**config.mk**
```make
export PLATFORM = ihp-sg13g2
export DESIGN_NAME = ddr_req_queue
export DESIGN_NICKNAME = d
export VERILOG_FILES = /design/src/rtl/ddr_req_queue.sv
export SDC_FILE = /design/constraint.sdc
export NUM_CORES = 1
export LEC_CHECK = 0
export ABC_AREA = 1
export BUFFER_PORTS_ARGS = -buffer_cell sg13g2_buf_2
export CORE_MARGIN = 20
export CORE_UTILIZATION = 42
export DETAILED_ROUTE_END_ITERATION = 10
export PLACE_DENSITY_LB_ADDON = 0.12
export SLEW_MARGIN = 15
export SYNTH_ARGS = -nofsm -noshare
export SYNTH_HDL_FRONTEND = slang
export SYNTH_SLANG_ARGS = --single-unit
```
**constraint.sdc**
```tcl
create_clock -name clock -period 1.5 [get_ports clock]
set_input_delay 0.15 -clock clock [delete_from_list [all_inputs] [get_ports clock]]
set_output_delay 0.15 -clock clock [all_outputs]
set_load 0.02 [all_outputs]
```
**src/rtl/ddr_req_queue.sv**
```systemverilog
// Host request FIFO feeding the DDR controller one command at a time, gated by act_idle.
// Optional occupancy/stall statistics (hwm, wait_cycles) under DDR_REQ_QUEUE_STATS_EN.
module ddr_req_queue #(
  parameter int unsigned DEPTH  = 8,
  parameter int unsigned ADDR_W = 32,
  parameter int unsigned DATA_W = 64,
  parameter int unsigned CNT_W  = $clog2(DEPTH) + 1
) (
  input  logic              clock,
  input  logic              reset_n,
  input  logic              host_valid,
  output logic              host_ready,
  input  logic              host_rw,
  input  logic [ADDR_W-1:0] host_addr,
  input  logic [DATA_W-1:0] host_data,
  input  logic              act_idle,
  output logic              cmd_valid,
  output logic              cmd_rw,
  output logic [ADDR_W-1:0] cmd_addr,
  output logic [DATA_W-1:0] cmd_data,
  output logic [CNT_W-1:0]  count,
  output logic              empty,
  output logic              full
`ifdef DDR_REQ_QUEUE_STATS_EN
  ,
  output logic [CNT_W-1:0]  hwm,
  output logic [15:0]       wait_cycles
`endif
);

  localparam int unsigned PTR_W = $clog2(DEPTH);
  localparam logic [CNT_W-1:0] DepthCnt = CNT_W'(DEPTH);

  typedef enum logic [1:0] {StIdle, StPresent, StWait} state_e;
  state_e state_q, state_d;

  logic [PTR_W-1:0]  wr_ptr_q, rd_ptr_q;
  logic [CNT_W-1:0]  count_q, count_d;
  logic [DEPTH-1:0]  mem_rw_q;
  logic [ADDR_W-1:0] mem_addr_q [DEPTH];
  logic [DATA_W-1:0] mem_data_q [DEPTH];

  logic              cmd_valid_q, cmd_rw_q;
  logic [ADDR_W-1:0] cmd_addr_q;
  logic [DATA_W-1:0] cmd_data_q;

  logic push, pop;

  assign host_ready = (count_q < DepthCnt);
  assign push       = host_valid && host_ready;
  assign pop        = (state_q == StPresent) && act_idle;

  assign count      = count_q;
  assign empty      = (count_q == '0);
  assign full       = (count_q == DepthCnt);
  assign cmd_valid  = cmd_valid_q;
  assign cmd_rw     = cmd_rw_q;
  assign cmd_addr   = cmd_addr_q;
  assign cmd_data   = cmd_data_q;

  always_comb begin
    count_d = count_q;
    unique case ({push, pop})
      2'b10:   count_d = count_q + CNT_W'(1);
      2'b01:   count_d = count_q - CNT_W'(1);
      default: count_d = count_q;
    endcase
  end

  // WAIT holds until the controller visibly goes busy, preventing back-to-back issue.
  always_comb begin
    state_d = state_q;
    unique case (state_q)
      StIdle:    if (count_q != '0) state_d = StPresent;
      StPresent: if (act_idle) state_d = StWait;
      StWait:    if (!act_idle) state_d = (count_q != '0) ? StPresent : StIdle;
      default:   state_d = StIdle;
    endcase
  end

  always_ff @(posedge clock) begin
    if (!reset_n) begin
      state_q     <= StIdle;
      wr_ptr_q    <= '0;
      rd_ptr_q    <= '0;
      count_q     <= '0;
      cmd_valid_q <= 1'b0;
      cmd_rw_q    <= 1'b0;
      cmd_addr_q  <= '0;
      cmd_data_q  <= '0;
    end else begin
      state_q     <= state_d;
      count_q     <= count_d;
      cmd_valid_q <= pop;
      if (push) wr_ptr_q <= wr_ptr_q + PTR_W'(1);
      if (pop) begin
        rd_ptr_q   <= rd_ptr_q + PTR_W'(1);
        cmd_rw_q   <= mem_rw_q[rd_ptr_q];
        cmd_addr_q <= mem_addr_q[rd_ptr_q];
        cmd_data_q <= mem_data_q[rd_ptr_q];
      end
    end
  end

  // Storage is not reset; stale entries are unreachable once the pointers clear.
  always_ff @(posedge clock) begin
    if (push) begin
      mem_rw_q[wr_ptr_q]   <= host_rw;
      mem_addr_q[wr_ptr_q] <= host_addr;
      mem_data_q[wr_ptr_q] <= host_data;
    end
  end

`ifdef DDR_REQ_QUEUE_STATS_EN
  logic [CNT_W-1:0] hwm_q;
  logic [15:0]      wait_cycles_q;

  always_ff @(posedge clock) begin
    if (!reset_n) begin
      hwm_q         <= '0;
      wait_cycles_q <= '0;
    end else begin
      if (count_q > hwm_q) hwm_q <= count_q;
      if ((state_q == StPresent) && !act_idle && (wait_cycles_q != 16'hFFFF)) begin
        wait_cycles_q <= wait_cycles_q + 16'd1;
      end
    end
  end

  assign hwm         = hwm_q;
  assign wait_cycles = wait_cycles_q;
`endif

`ifndef SYNTHESIS
  a_no_overflow:  assert property (@(posedge clock) disable iff (!reset_n)
                                   !(push && (count_q == DepthCnt)));
  a_no_underflow: assert property (@(posedge clock) disable iff (!reset_n)
                                   !(pop && (count_q == '0)));
`endif

endmodule

```
After elaboration in Yosys (flattened, before gate mapping)
Memory sizes are Yosys's and may differ from the RTL's. A register that Yosys moved wholly into a read port is not among the register bits.
Cells that the tools add are included.

word-level totals
  register bits after elaboration = 22
  bits in latches = 0
  memory bits (writable) = 768
  memory bits (read-only) = 0
  bits of input ports = 101
  word-level logic and storage cells = 48
  memories kept = 2

operators by class
  $add $sub $neg = 4
  multipliers = 0
  divide/modulo/power cells = 0
  $lt $le $gt $ge = 4
  equal/unequal tests = 8
  shift-type cells = 0
  multiplexer cells = 13
  bitwise operators = 0
  reductions and logical operators = 10

memory list
  memory      words  width  rd ports  clocked after memory_dff  write ports  line  text
  mem_data_q  8      64     1         1                         1            41    logic [DATA_W-1:0] mem_data_q [DEPTH];
  mem_addr_q  8      32     1         1                         1            40    logic [ADDR_W-1:0] mem_addr_q [DEPTH];

operator list
  cell                                                               number
  bitwise mux 8 bit                                                  1
  < comparator 3 x 4 -> 1 bit, second input constant                 2
  one-hot mux 4 bit (2 select lines)                                 1
  adder 3 x 1 -> 3 bit, second input constant                        2
  two-way mux 2 bit                                                  3
  inequality test 2 bit, second input constant                       3
  one-hot mux 2 bit (3 select lines)                                 1
  two-way mux 1 bit                                                  5
  adder 4 x 1 -> 4 bit, second input constant                        1
  == test 2 x 1 -> 1 bit, second input constant                      2
  == test 2 bit, second input constant                               2
  == test 4 bit, second input constant                               1
  zero test 4 bit                                                    1
  < comparator 4 bit, second input constant                          1
  nonzero test 4 bit                                                 1
  subtractor 4 x 1 -> 4 bit, second input constant                   1
  binary-select mux 1 bit (select 3 bit)                             1
  demux 1 bit (select 3 bit)                                         1
  greater-or-equal comparator 3 x 1 -> 1 bit, second input constant  1
  logical AND 1 bit                                                  3
  AND reduction 3 bit                                                1
  zero test 1 bit                                                    2
  zero test 2 bit                                                    1
  nonzero test 2 bit                                                 1

Logic depth before layout (Yosys ltp)
Gate-level depths: netlist (run 1).

  word-level depth = 5
  mapped depth = 11
  depth with buffers taken out = 10

Least setup slack after synthesis (run 1)
OpenSTA, ideal clock, no wires.

  path type = register -> register
  start point = reg count_q[3], in the netlist count[3]
  end point = mem mem_data_q[3][10]
  data arrival time = 0.999 ns
  data required time = 1.373 ns
  path slack = 0.373 ns
  cell stages (with the launch flop) = 11
  path buffers = 3
  period minus slack after synthesis = 1.127 ns
  cell sequence = dfrbpq_1 inv_8 nand2_2 inv_4 nand2_2 inv_4 nand3_1 buf_4 buf_16 buf_16 o21ai_1

on the way
  cells in the longest elaborated chain, start to end = 4

ends and longest elaborated chain
  element                                  line  text
  start, declared                          38    logic [CNT_W-1:0] count_q, count_d;
  start signal, assigned                   93    count_q <= count_d;
  < comparator 4 bit                       49    assign host_ready = (count_q < DepthCnt);
  net host_ready                           12    output logic host_ready,
  logical AND 1 bit                        50    assign push = host_valid && host_ready;
  two-way mux 1 bit                        107   if (push) begin
  two-way mux 1 bit (not written as such)  110   mem_data_q[wr_ptr_q] <= host_data;
  end, declared                            41

The timed path passes the listed nets, and every way through them passes these cells.

Worst setup path in the final report (run 1)
  start point = reg count_q[3], in the netlist count[3]
  end point = mem mem_data_q[0][50]

on the way
  cells in the longest elaborated chain, start to end = 4

ends and longest elaborated chain
  element                                  line
  < comparator 4 bit                       49
  logical AND 1 bit                        50
  two-way mux 1 bit                        107
  two-way mux 1 bit (not written as such)  110

No other way between the ends.

==> results of run 1 <==
sequential cells by signal, summed over array words and instances, names as in the netlist:
signal / count
cmd_addr: 32
cmd_data: 64
cmd_rw: 1
cmd_valid: 1
count: 4
mem_addr_q: 256
mem_data_q: 512
mem_rw_q: 8
rd_ptr_q: 3
state_q: 2
wr_ptr_q: 3
cells in the mapped netlist:
| cell | instances | share of area [%] |
|---|---|---|
| dfrbpq_1 | 886 | 58 |
| nand2_1 | 875 | 8.5 |
| o21ai_1 | 713 | 8.7 |
| a21oi_1 | 415 | 5.0 |
| nand3_1 | 398 | 4.8 |
| nand2b_1 | 262 | 3.2 |
| inv_1 | 167 | 1.2 |
| nor2_1 | 159 | 1.5 |
| buf_4 | 110 | 2.1 |
| buf_2 | 88 | 1.1 |
| a22oi_1 | 78 | 1.1 |
| buf_1 | 68 | 0.66 |
| buf_8 | 60 | 1.9 |
| buf_16 | 20 | 1.2 |
| nor3_1 | 12 | 0.15 |
| a221oi_1 | 8 | 0.16 |
| inv_2 | 3 | 0.029 |
| inv_4 | 3 | 0.044 |
| nand2_2 | 3 | 0.044 |
| xnor2_1 | 3 | 0.058 |
| nand3b_1 | 2 | 0.034 |
| nor2_2 | 2 | 0.029 |
| nor2b_1 | 2 | 0.024 |
| inv_8 | 1 | 0.024 |
| nand4_1 | 1 | 0.015 |
| tiehi | 1 | 0.0097 |
timing repair:
item | 4_1_cts | 5_1_grt
hold buffers | 63 | 0
cloned | 0 | 0
setup endpoints to repair | 7 | 237
pin swaps | 1 | 2
setup buffers | 2 | 4
hold endpoints to repair | 66 | 0
gates resized for setup | 1 | 37
worst max-delay path: stages, from the launching register on:
cell and delay [ns]:
dfrbpq_2 0.22, inv_8 0.03, nand2_2 0.13, nor2_2 0.15, buf_1 0.10, nand2_1 0.13, buf_4 0.14, buf_8 0.09
buf_1 0.15, o21ai_1 0.12
worst max path at each step:
stage | to | slack (ns) | depth (start not counted) | startpoint
finish | mem_data_q[0][50]$_DFFE_PP_ | 0.10 | 9 | count[3]$_SDFFE_PN0P_
global route | mem_data_q[5][9]$_DFFE_PP_ | -0.01 | 11 | count[3]$_SDFFE_PN0P_
CTS | cmd_addr[31]$_SDFFE_PN0P_ | 0.003 | 7 | state_q[1]$_SDFFE_PN0P_
detailed placement | mem_data_q[4][13]$_DFFE_PP_ | -0.008 | 8 | count[3]$_SDFFE_PN0P_
global placement | mem_data_q[4][11]$_DFFE_PP_ | 0.02 | 8 | count[3]$_SDFFE_PN0P_
floorplan | mem_data_q[3][10]$_DFFE_PP_ | 0.37 | 10 | count[3]$_SDFFE_PN0P_
cell families after synthesis:
family,after synthesis
simple gates,1716
compound gates,1214
flops,886
buf+inv,520
other cells,1
xor+xnor,3
per-layer routing:
metal   vias to the layer above  GRT usage [%]  part of all wire [%]
Metal2                    14360          20.74                    52
Metal5                        -              0                0.0052
Metal1                    17490              -                     -
Metal4                        2              0                  0.95
Metal3                      262          15.79                    47
per-stage QoR:
stage                     std cells   TNS [ns]
after floorplan                5225          0
after global placement         5697          0
after detailed placement       5701  -0.007783
after CTS                      5896          0
after global routing           5900   -0.02609
final                          5900          0
final cells by class:
type / instances / area (um2)
clock buffers: 129 / 5851
clock inverters: 1 / 7.258
fillers: 10010 / 84220
inverters: 174 / 981.6
multi-input cells: 2933 / 24970
flip-flops and latches: 886 / 43410
tie cells: 886 / 6430
repair buffers: 891 / 9172
layout by cell type, fill, tap and decap left out, types with 78 or more instances in the layout:
cell      count
a21oi_1     415
nand2_1     875
nand2b_1    260
tiehi       886
o21ai_1     713
dfrbpq_1    885
inv_1       167
a22oi_1      78
nor2_1      158
buf_1       359
nand3_1     398
buf_2       357
buf_16      132
power by group through the flow:
| stage | Combinational (W) | Clock (W) | Sequential, W |
|---|---|---|---|
| 5_1_grt | 0.00842 | 0.0204 | 0.0402 |
| 3_3_place_gp | 0.00717 | 0 | 0.0401 |
| 6_report | 0.00742 | 0.0194 | 0.0399 |
| 3_5_place_dp | 0.00730 | 0 | 0.0401 |
| 4_1_cts | 0.00745 | 0.0196 | 0.0399 |
| 2_1_floorplan | 0.00516 | 0 | 0.0398 |
==> flow_summary_export.csv, run 1 <==
group,metric,value,unit
cells_and_area,drive_above_1_share,10.42,%
worst_setup_path,worst-setup-path-type,"register to register",
synthesis,synth.area.mux_share,0,%
synthesis,ys_warn_count,1,
timing,period_share,93.17,%
synthesis,synth_comb_area_leader,"simple AND/OR/NAND/NOR gates",
pwr,switchingPower,0.01259,W
pwr,p_seq_share,59.8,%
pwr,power,0.06667,W
cells_and_area,area_growth,21.81,%
route,wl_per_cell,25.84,um
cells_and_area,fin_nets,6001,
timing,fin_skew,0.009061,ns
route,wl_metal3,72.11,mm
worst_setup_path,start_kind,"register",
worst_setup_path,crit_required,1.73,ns
floorplan,nWellTaps,0,
cells_and_area,diodes,0,
floorplan,die_y,461.3,um
global_routing,grt_max_degree,17,
synthesis,synth-simple-area-share,18.39,%
floorplan,num_rows,110,
route,drt_iter0_drc,1283,
floorplan,core_area,0.1750,mm2
clocking,cts.sinks,886,
synthesis,synthCells,4340,
synthesis,synthXorXnorAreaFrac,0.05841,%
global_routing,grt_overflow_total,0,
worst_setup_path,r2r_cells,9,
clocking,clk_pin_slew,0.03,ns
status,outcome,"finished with violations",
worst_setup_path,reg2reg_slack,0.10,ns
pwr,ir_worst_vdd,28630,uV
clocking,cts_max_level,4,
timing,drv_fanout,1,
global_routing,grt_pass1_vias,33120,
synthesis,yosysSeqAreaShare,58.22,%
hold_path,holdPathEnd,"mem_data_q[5][34]$_DFFE_PP_",
pwr,sw_frac_of_total,18.89,%
route,ant_nets,0,
clocking,cts_tree,"built",
pwr,clock_power_share,29.1,%
hold_path,holdCritStartpoint,"host_data[34]",
place,port_buffers,205,
timing,slew_headroom,87.48,%
worst_setup_path,r2r_start,"count[3]$_SDFFE_PN0P_",
route,viasPerCell,5.442,
worst_setup_path,r2r_end,"mem_data_q[0][50]$_DFFE_PP_",
pwr,p_per_area,734.1,mW/mm2
timing,min_period,1.398,ns
timing,setup_viol_count_final,0,
hold_path,hp-class,"primary input to register",
worst_setup_path,crit_arrival,1.63,ns
global_routing,grt_pass1_wl,230.9,mm
place,postPlaceCellArea,0.08377,mm2
clocking,worst_skew_pair.late_latency,0.37,ns
timing,maxSlewViolCount,0,
route,wl_metal4,1.446,mm
timing,finalWorstSetupSlack,0.1024,ns
synthesis,synth-compound-area-share,15.02,%
worst_setup_path,worstSetupEndpointType,"register",
pwr,p_int,0.05407,W
timing,finalHoldViolations,0,
route,vias,32110,
timing,holdWs,0.1037,ns
synthesis,syn_area,0.07456,mm2
route,wirelength,152.4,mm
synthesis,synthDistinctLibCells,26,
pwr,combPwrFrac,11.1,%
route,drt_drc_violations_left,0,
floorplan,die_w,461.3,um
place,post-place-ws,-0.007783,ns
status,violations,"fanout limit",
global_routing,grt_antenna_before_repair,0,
global_routing,track_usage,9.030,%
route,first_pass_iters,4,
timing,tightest_slew,0.3139,ns
synthesis,ys_ff_latch,886,
cells_and_area,stdcell_area,0.09081,mm2
cells_and_area,final_util,51.88,%
floorplan,initial_core_util,42.59,%
job,drv_cap,0,
place,gp_congestion,0.5103,
pwr,p_leak,5758,nW
place,dp_hpwl,116.9,mm
clocking,cts_root_buffer,"buf_16",
worst_setup_path,critPathMaxFanout,8,
synthesis,avgSynthCellArea,17.18,um2
timing,clock.fmax,0.7155,GHz
hold_path,hold_depth,3,
timing,rsz0062_at_grt,"true",
clocking,cts_buffer_depth,3,
clocking,numCtsBuffers,128,
floorplan,die-area,0.2128,mm2
route,wl_metal2,78.86,mm
floorplan,io_pins,206,
Power figures use the tool's default switching activity.
==> inputs of run 2 (changes only) <==
Settings changed: CORE_ASPECT_RATIO set to 1.2.
==> flow_summary_export.csv, run 2 (synthesized netlist as in run 1, its figures left out) <==
group,metric,value,unit
status,outcome,"finished with violations",
status,violations,"fanout limit",
timing,rsz0062_at_grt,"false",
place,postPlaceCellArea,0.08370,mm2
cells_and_area,stdcell_area,0.09065,mm2
global_routing,grt_pass1_vias,33480,
pwr,clock_power_share,29.1,%
worst_setup_path,critPathMaxFanout,8,
timing,setup_viol_count_final,0,
worst_setup_path,crit_arrival,1.64,ns
cells_and_area,regMostFlops,"mem_data_q",
route,viasPerCell,5.493,
worst_setup_path,critPathMostFrequentCell,"buf_2",
clocking,clk_pin_slew,0.03,ns
worst_setup_path,crit_path_max_incr_delay,0.35,ns
clocking,numCtsBuffers,128,
cells_and_area,drive_above_1_share,9.969,%
pwr,p_int,0.05400,W
worst_setup_path,worst-setup-path-type,"primary input to register",
hold_path,hp-class,"primary input to register",
global_routing,grt_antenna_before_repair,2,
clocking,cts_tree,"built",
floorplan,core_area,0.1756,mm2
cells_and_area,fillers,10050,
place,port_buffers,205,
global_routing,track_usage,9.262,%
worst_setup_path,r2r_start,"state_q[1]$_SDFFE_PN0P_",
worst_setup_path,startpoint,"act_idle",
floorplan,die_y,501.5,um
pwr,p_seq_share,59.9,%
route,ant_nets,0,
route,first_pass_iters,4,
job,drv_cap,0,
pwr,p_per_area,734.5,mW/mm2
cells_and_area,final_cell_mix,"886 x tiehi, 884 x dfrbpq_1, 875 x nand2_1",
pwr,sw_frac_of_total,18.89,%
floorplan,num_rows,121,
cells_and_area,diodes,0,
floorplan,initial_core_util,42.45,%
worst_setup_path,cp_slowest_cell,"dlygate4sd3_1",
timing,fin_setup_tns,0,ns
timing,slew_headroom,89.23,%
timing,holdWs,0.1001,ns
hold_path,holdCritStartpoint,"host_data[15]",
route,vias,32340,
cells_and_area,area_growth,21.59,%
floorplan,nWellTaps,0,
clocking,cts_max_level,4,
place,dp_hpwl,118.2,mm
cells_and_area,seq_area,0.04341,mm2
worst_setup_path,crit_required,1.73,ns
pwr,ir_worst_vdd,41720,uV
worst_setup_path,worstSetupEndpointType,"register",
timing,drv_fanout,1,
pwr,combPwrFrac,11.0,%
cells_and_area,layout_commonest_cell,"tiehi",
pwr,p_leak,5807,nW
global_routing,grt_max_degree,17,
timing,clock.fmax,0.7095,GHz
route,drt_drc_violations_left,0,
route,wl_per_cell,26.22,um
floorplan,die_w,424.6,um
worst_setup_path,crit_chain,"dlygate4sd3_1 > buf_2 > nand2_1 > nor2b_1 > buf_2 > buf_4 > buf_1 > nand3_1 > a21oi_1",
timing,min_period,1.409,ns
cells_and_area,multi_input_area,0.02496,mm2
global_routing,grt_overflow_total,0,
clocking,cts_root_buffer,"buf_16",
timing,tightest_slew,0.2701,ns
timing,period_share,93.96,%
clocking,worst_skew_pair.late_latency,0.36,ns
place,gp_congestion,0.4875,
floorplan,die-area,0.2130,mm2
cells_and_area,fin_nets,5989,
clocking,cts.sinks,886,
pwr,switchingPower,0.01258,W
worst_setup_path,r2r_cells,7,
clocking,cts_buffer_depth,3,
cells_and_area,largest_reg_flops,512,
floorplan,io_pins,206,
worst_setup_path,start_kind,"primary input",
timing,finalHoldViolations,0,
timing,fin_skew,0.01050,ns
hold_path,hold_depth,3,
timing,maxSlewViolCount,0,
route,drt_iter0_drc,1342,
global_routing,grt_pass1_wl,234.9,mm
route,wirelength,154.4,mm
run 2: cell count changes in the layout (fill, tap and decap cells not counted), moves of 2 or more:
cell and delta:
buf_8 +5, nand2b_1 +2, buf_2 -28, nand2b_2 -2, buf_16 -2, buf_4 -3, buf_1 +16
run 2: routing by layer:
layer | routed length (um) | GRT usage (%)
Metal5 | 0 | 0
Metal3 | 68660 | 15.27
Metal2 | 83320 | 22.36
Metal4 | 2427 | 0.02138
run 2: worst paths after layout:
path	end	slack, ns
max	cmd_addr[22]$_SDFFE_PN0P_	0.09
min	mem_data_q[7][15]$_DFFE_PP_	0.10
max reg2reg	cmd_addr[22]$_SDFFE_PN0P_	0.11
min reg2reg	mem_addr_q[1][1]$_DFFE_PP_	0.28
run 2: power groups by stage:
stage	clock (W)	combinational (W)	sequential, W
final	0.0194	0.00733	0.0399
after detailed placement	0	0.00723	0.0401
after global placement	0	0.00707	0.0401
after floorplan	0	0.00516	0.0398
after global routing	0.0205	0.00835	0.0402
after CTS	0.0196	0.00737	0.0399
run 2: cell type report:
cell class / instances / share of cell area [%]
Tie cell: 886 / 7.093
Sequential cell: 886 / 47.88
Clock buffer: 129 / 6.455
Timing Repair Buffer: 879 / 9.947
Clock inverter: 1 / 0.008006
Inverter: 174 / 1.083
Multi-Input combinational cell: 2933 / 27.53
run 2: per-stage QoR:
| stage | setup slack [ns] | utilization, % | power [W] | std cells |
|---|---|---|---|---|
| after floorplan | 0.3734 | - | 0.04492 | 5225 |
| after global placement | 0.01657 | 47.64 | 0.04716 | 5686 |
| after detailed placement | -0.05188 | 47.66 | 0.04737 | 5690 |
| after CTS | 0.03922 | 51.59 | 0.06691 | 5884 |
| after global routing | 0.001389 | 51.62 | 0.06903 | 5888 |
| final | 0.09059 | 51.62 | 0.06659 | 5888 |
run 2: worst max-delay path: cells and delay by family:
family	cells	cell delay, ns
compound gates	1	0.09
buf+inv	5	1.00
simple gates	3	0.39
run 2: repair_timing:
| item | 4_1_cts | 5_1_grt |
|---|---|---|
| endpoints found under the hold margin | 67 | 0 |
| hold buffers | 63 | 0 |
| setup buffers | 1 | 4 |
| endpoints found under the setup margin | 14 | 153 |
| pin swaps | 0 | 2 |
| resized for setup | 3 | 11 |
==> inputs of run 3 (changes only) <==
Settings changed: CORE_UTILIZATION 42 to 50.
==> flow_summary_export.csv, run 3 (synthesized netlist as in run 1, its figures left out) <==
group,metric,value,unit
status,outcome,"finished with violations",
status,violations,"fanout limit",
global_routing,grt_overflow_total,0,
worst_setup_path,worst-setup-path-type,"register to register",
cells_and_area,layout.cells.non_filler,5894,
floorplan,nWellTaps,0,
timing,min_period,1.407,ns
timing,tightest_slew,0.3807,ns
cells_and_area,diodes,0,
floorplan,num_rows,111,
clocking,numCtsBuffers,128,
pwr,p_per_area,734.0,mW/mm2
worst_setup_path,crit_path_max_incr_delay,0.22,ns
cells_and_area,fillers,7741,
pwr,sw_frac_of_total,18.92,%
pwr,p_seq_share,59.8,%
timing,maxSlewViolCount,0,
route,wirelength,150.1,mm
timing,rsz0062_at_grt,"false",
global_routing,grt_max_degree,17,
pwr,ir_worst_vdd,26720,uV
pwr,p_int,0.05407,W
timing,drv_fanout,1,
cells_and_area,largest_reg_flops,512,
timing,fin_skew,0.009735,ns
route,drt_drc_violations_left,0,
floorplan,die-area,0.1817,mm2
global_routing,grt_antenna_before_repair,0,
floorplan,io_pins,206,
worst_setup_path,crit_required,1.74,ns
worst_setup_path,worstSetupEndpointType,"register",
clocking,cts_tree,"built",
clocking,cts_max_level,4,
cells_and_area,layout_commonest_cell,"tiehi",
cells_and_area,final_cell_mix,"886 x tiehi, 885 x dfrbpq_1, 874 x nand2_1",
route,wl_per_cell,25.47,um
pwr,p_leak,4082,nW
worst_setup_path,crit_chain,"inv_2 > nor2_2 > buf_8 > buf_2 > buf_1 > a21oi_1 > nand3_1 > nand3_1 > a21oi_1",
floorplan,initial_core_util,50.43,%
cells_and_area,area_growth,21.87,%
worst_setup_path,cp_slowest_cell,"dfrbpq_1",
clocking,worst_skew_pair.late_latency,0.36,ns
hold_path,hp-class,"primary input to register",
clocking,cts.sinks,886,
route,drt_iter0_drc,1480,
route,first_pass_iters,4,
clocking,clk_pin_slew,0.03,ns
worst_setup_path,crit_arrival,1.65,ns
global_routing,grt_pass1_vias,33320,
timing,period_share,93.77,%
clocking,cts_buffer_depth,3,
worst_setup_path,start_kind,"register",
place,dpl.cell_count,5701,
route,vias,32620,
global_routing,grt_pass1_wl,230.6,mm
pwr,clock_power_share,29.0,%
pwr,switchingPower,0.01262,W
pwr,combPwrFrac,11.1,%
worst_setup_path,critPathMaxFanout,7,
place,port_buffers,205,
cells_and_area,regMostFlops,"mem_data_q",
floorplan,die_y,463.0,um
route,ant_nets,0,
floorplan,die_w,392.5,um
place,gp_congestion,0.5005,
timing,clock.fmax,0.7110,GHz
route,viasPerCell,5.534,
floorplan,core_area,0.1478,mm2
timing,finalHoldViolations,0,
place,dp_hpwl,114.1,mm
job,drv_cap,0,
pwr,power,0.06669,W
clocking,cts_root_buffer,"buf_16",
timing,slew_headroom,84.82,%
cells_and_area,fin_nets,5995,
cells_and_area,drive_above_1_share,10.50,%
global_routing,track_usage,10.54,%
timing,setup_viol_count_final,0,
## run 3: path summary, 6_finish.rpt
check / from / to / slack, ns / depth (start not counted)
min: host_data[19] / mem_data_q[5][19]$_DFFE_PP_ / 0.10 / 3
max reg2reg: rd_ptr_q[1]$_SDFFE_PN0P_ / cmd_data[32]$_SDFFE_PN0P_ / 0.09 / 9
min reg2reg: mem_data_q[1][18]$_DFFE_PP_ / mem_data_q[1][18]$_DFFE_PP_ / 0.28 / 2
max: rd_ptr_q[1]$_SDFFE_PN0P_ / cmd_data[32]$_SDFFE_PN0P_ / 0.09 / 9
## run 3: worst max-delay path: cells and delay by family (launching register included)
kind,cells,cell delay [ns]
AO/OA/AOI/OAI,2,0.19
buffers and inverters,4,0.51
AND/OR/NAND/NOR,3,0.35
flip-flops,1,0.22
## run 3: routing by layer
metal   up-vias  track usage [%]  wire (um)
Metal5        -                0          0
Metal4        0          0.05958       2944
Metal3      422            16.83      64990
Metal2    14700            26.15      82160
Metal1    17500                -          -
## run 3: power groups by stage
stage / registers (W) / clock network [W] / logic, W
after floorplan: 0.0398 / 0 / 0.00516
after global placement: 0.0401 / 0 / 0.00711
after detailed placement: 0.0401 / 0 / 0.00729
after CTS: 0.0399 / 0.0195 / 0.00744
after global routing: 0.0402 / 0.0203 / 0.00844
final: 0.0399 / 0.0194 / 0.00744
## run 3: per-stage QoR
stage | setup TNS, ns | instance area [um2] | utilization, % | hold WS, ns | setup slack, ns
finish | 0 | 90860 | 61.47 | 0.1037 | 0.09343
global route | 0 | 90860 | 61.47 | 0.04749 | 0.0003894
CTS | 0 | 90820 | 61.44 | 0.02872 | 0.008611
detailed placement | -0.9897 | 83930 | 56.77 | 0.2777 | -0.1017
global placement | 0 | 83880 | 56.74 | 0.2736 | 0.02580
floorplan | 0 | 80980 | - | 0.2494 | 0.3734
## run 3: final cells by class
cell class                 count  area (um2)  share of cell area [%]
clock buffer                 129        5851                   6.440
tie                          886        6430                   7.077
inverter                     174       981.6                   1.080
clock inverter                 1       7.258                0.007988
multi-input combinational   2933       24960                   27.47
timing repair buffer         885        9223                   10.15
sequential                   886       43410                   47.77
## run 3: timing repair
item	4_1_cts	5_1_grt
resized for setup	6	14
cloned	0	0
setup endpoints to repair	21	39
pin swaps	0	2
setup buffers	0	1
endpoints found under the hold margin	63	0
hold buffers	62	0
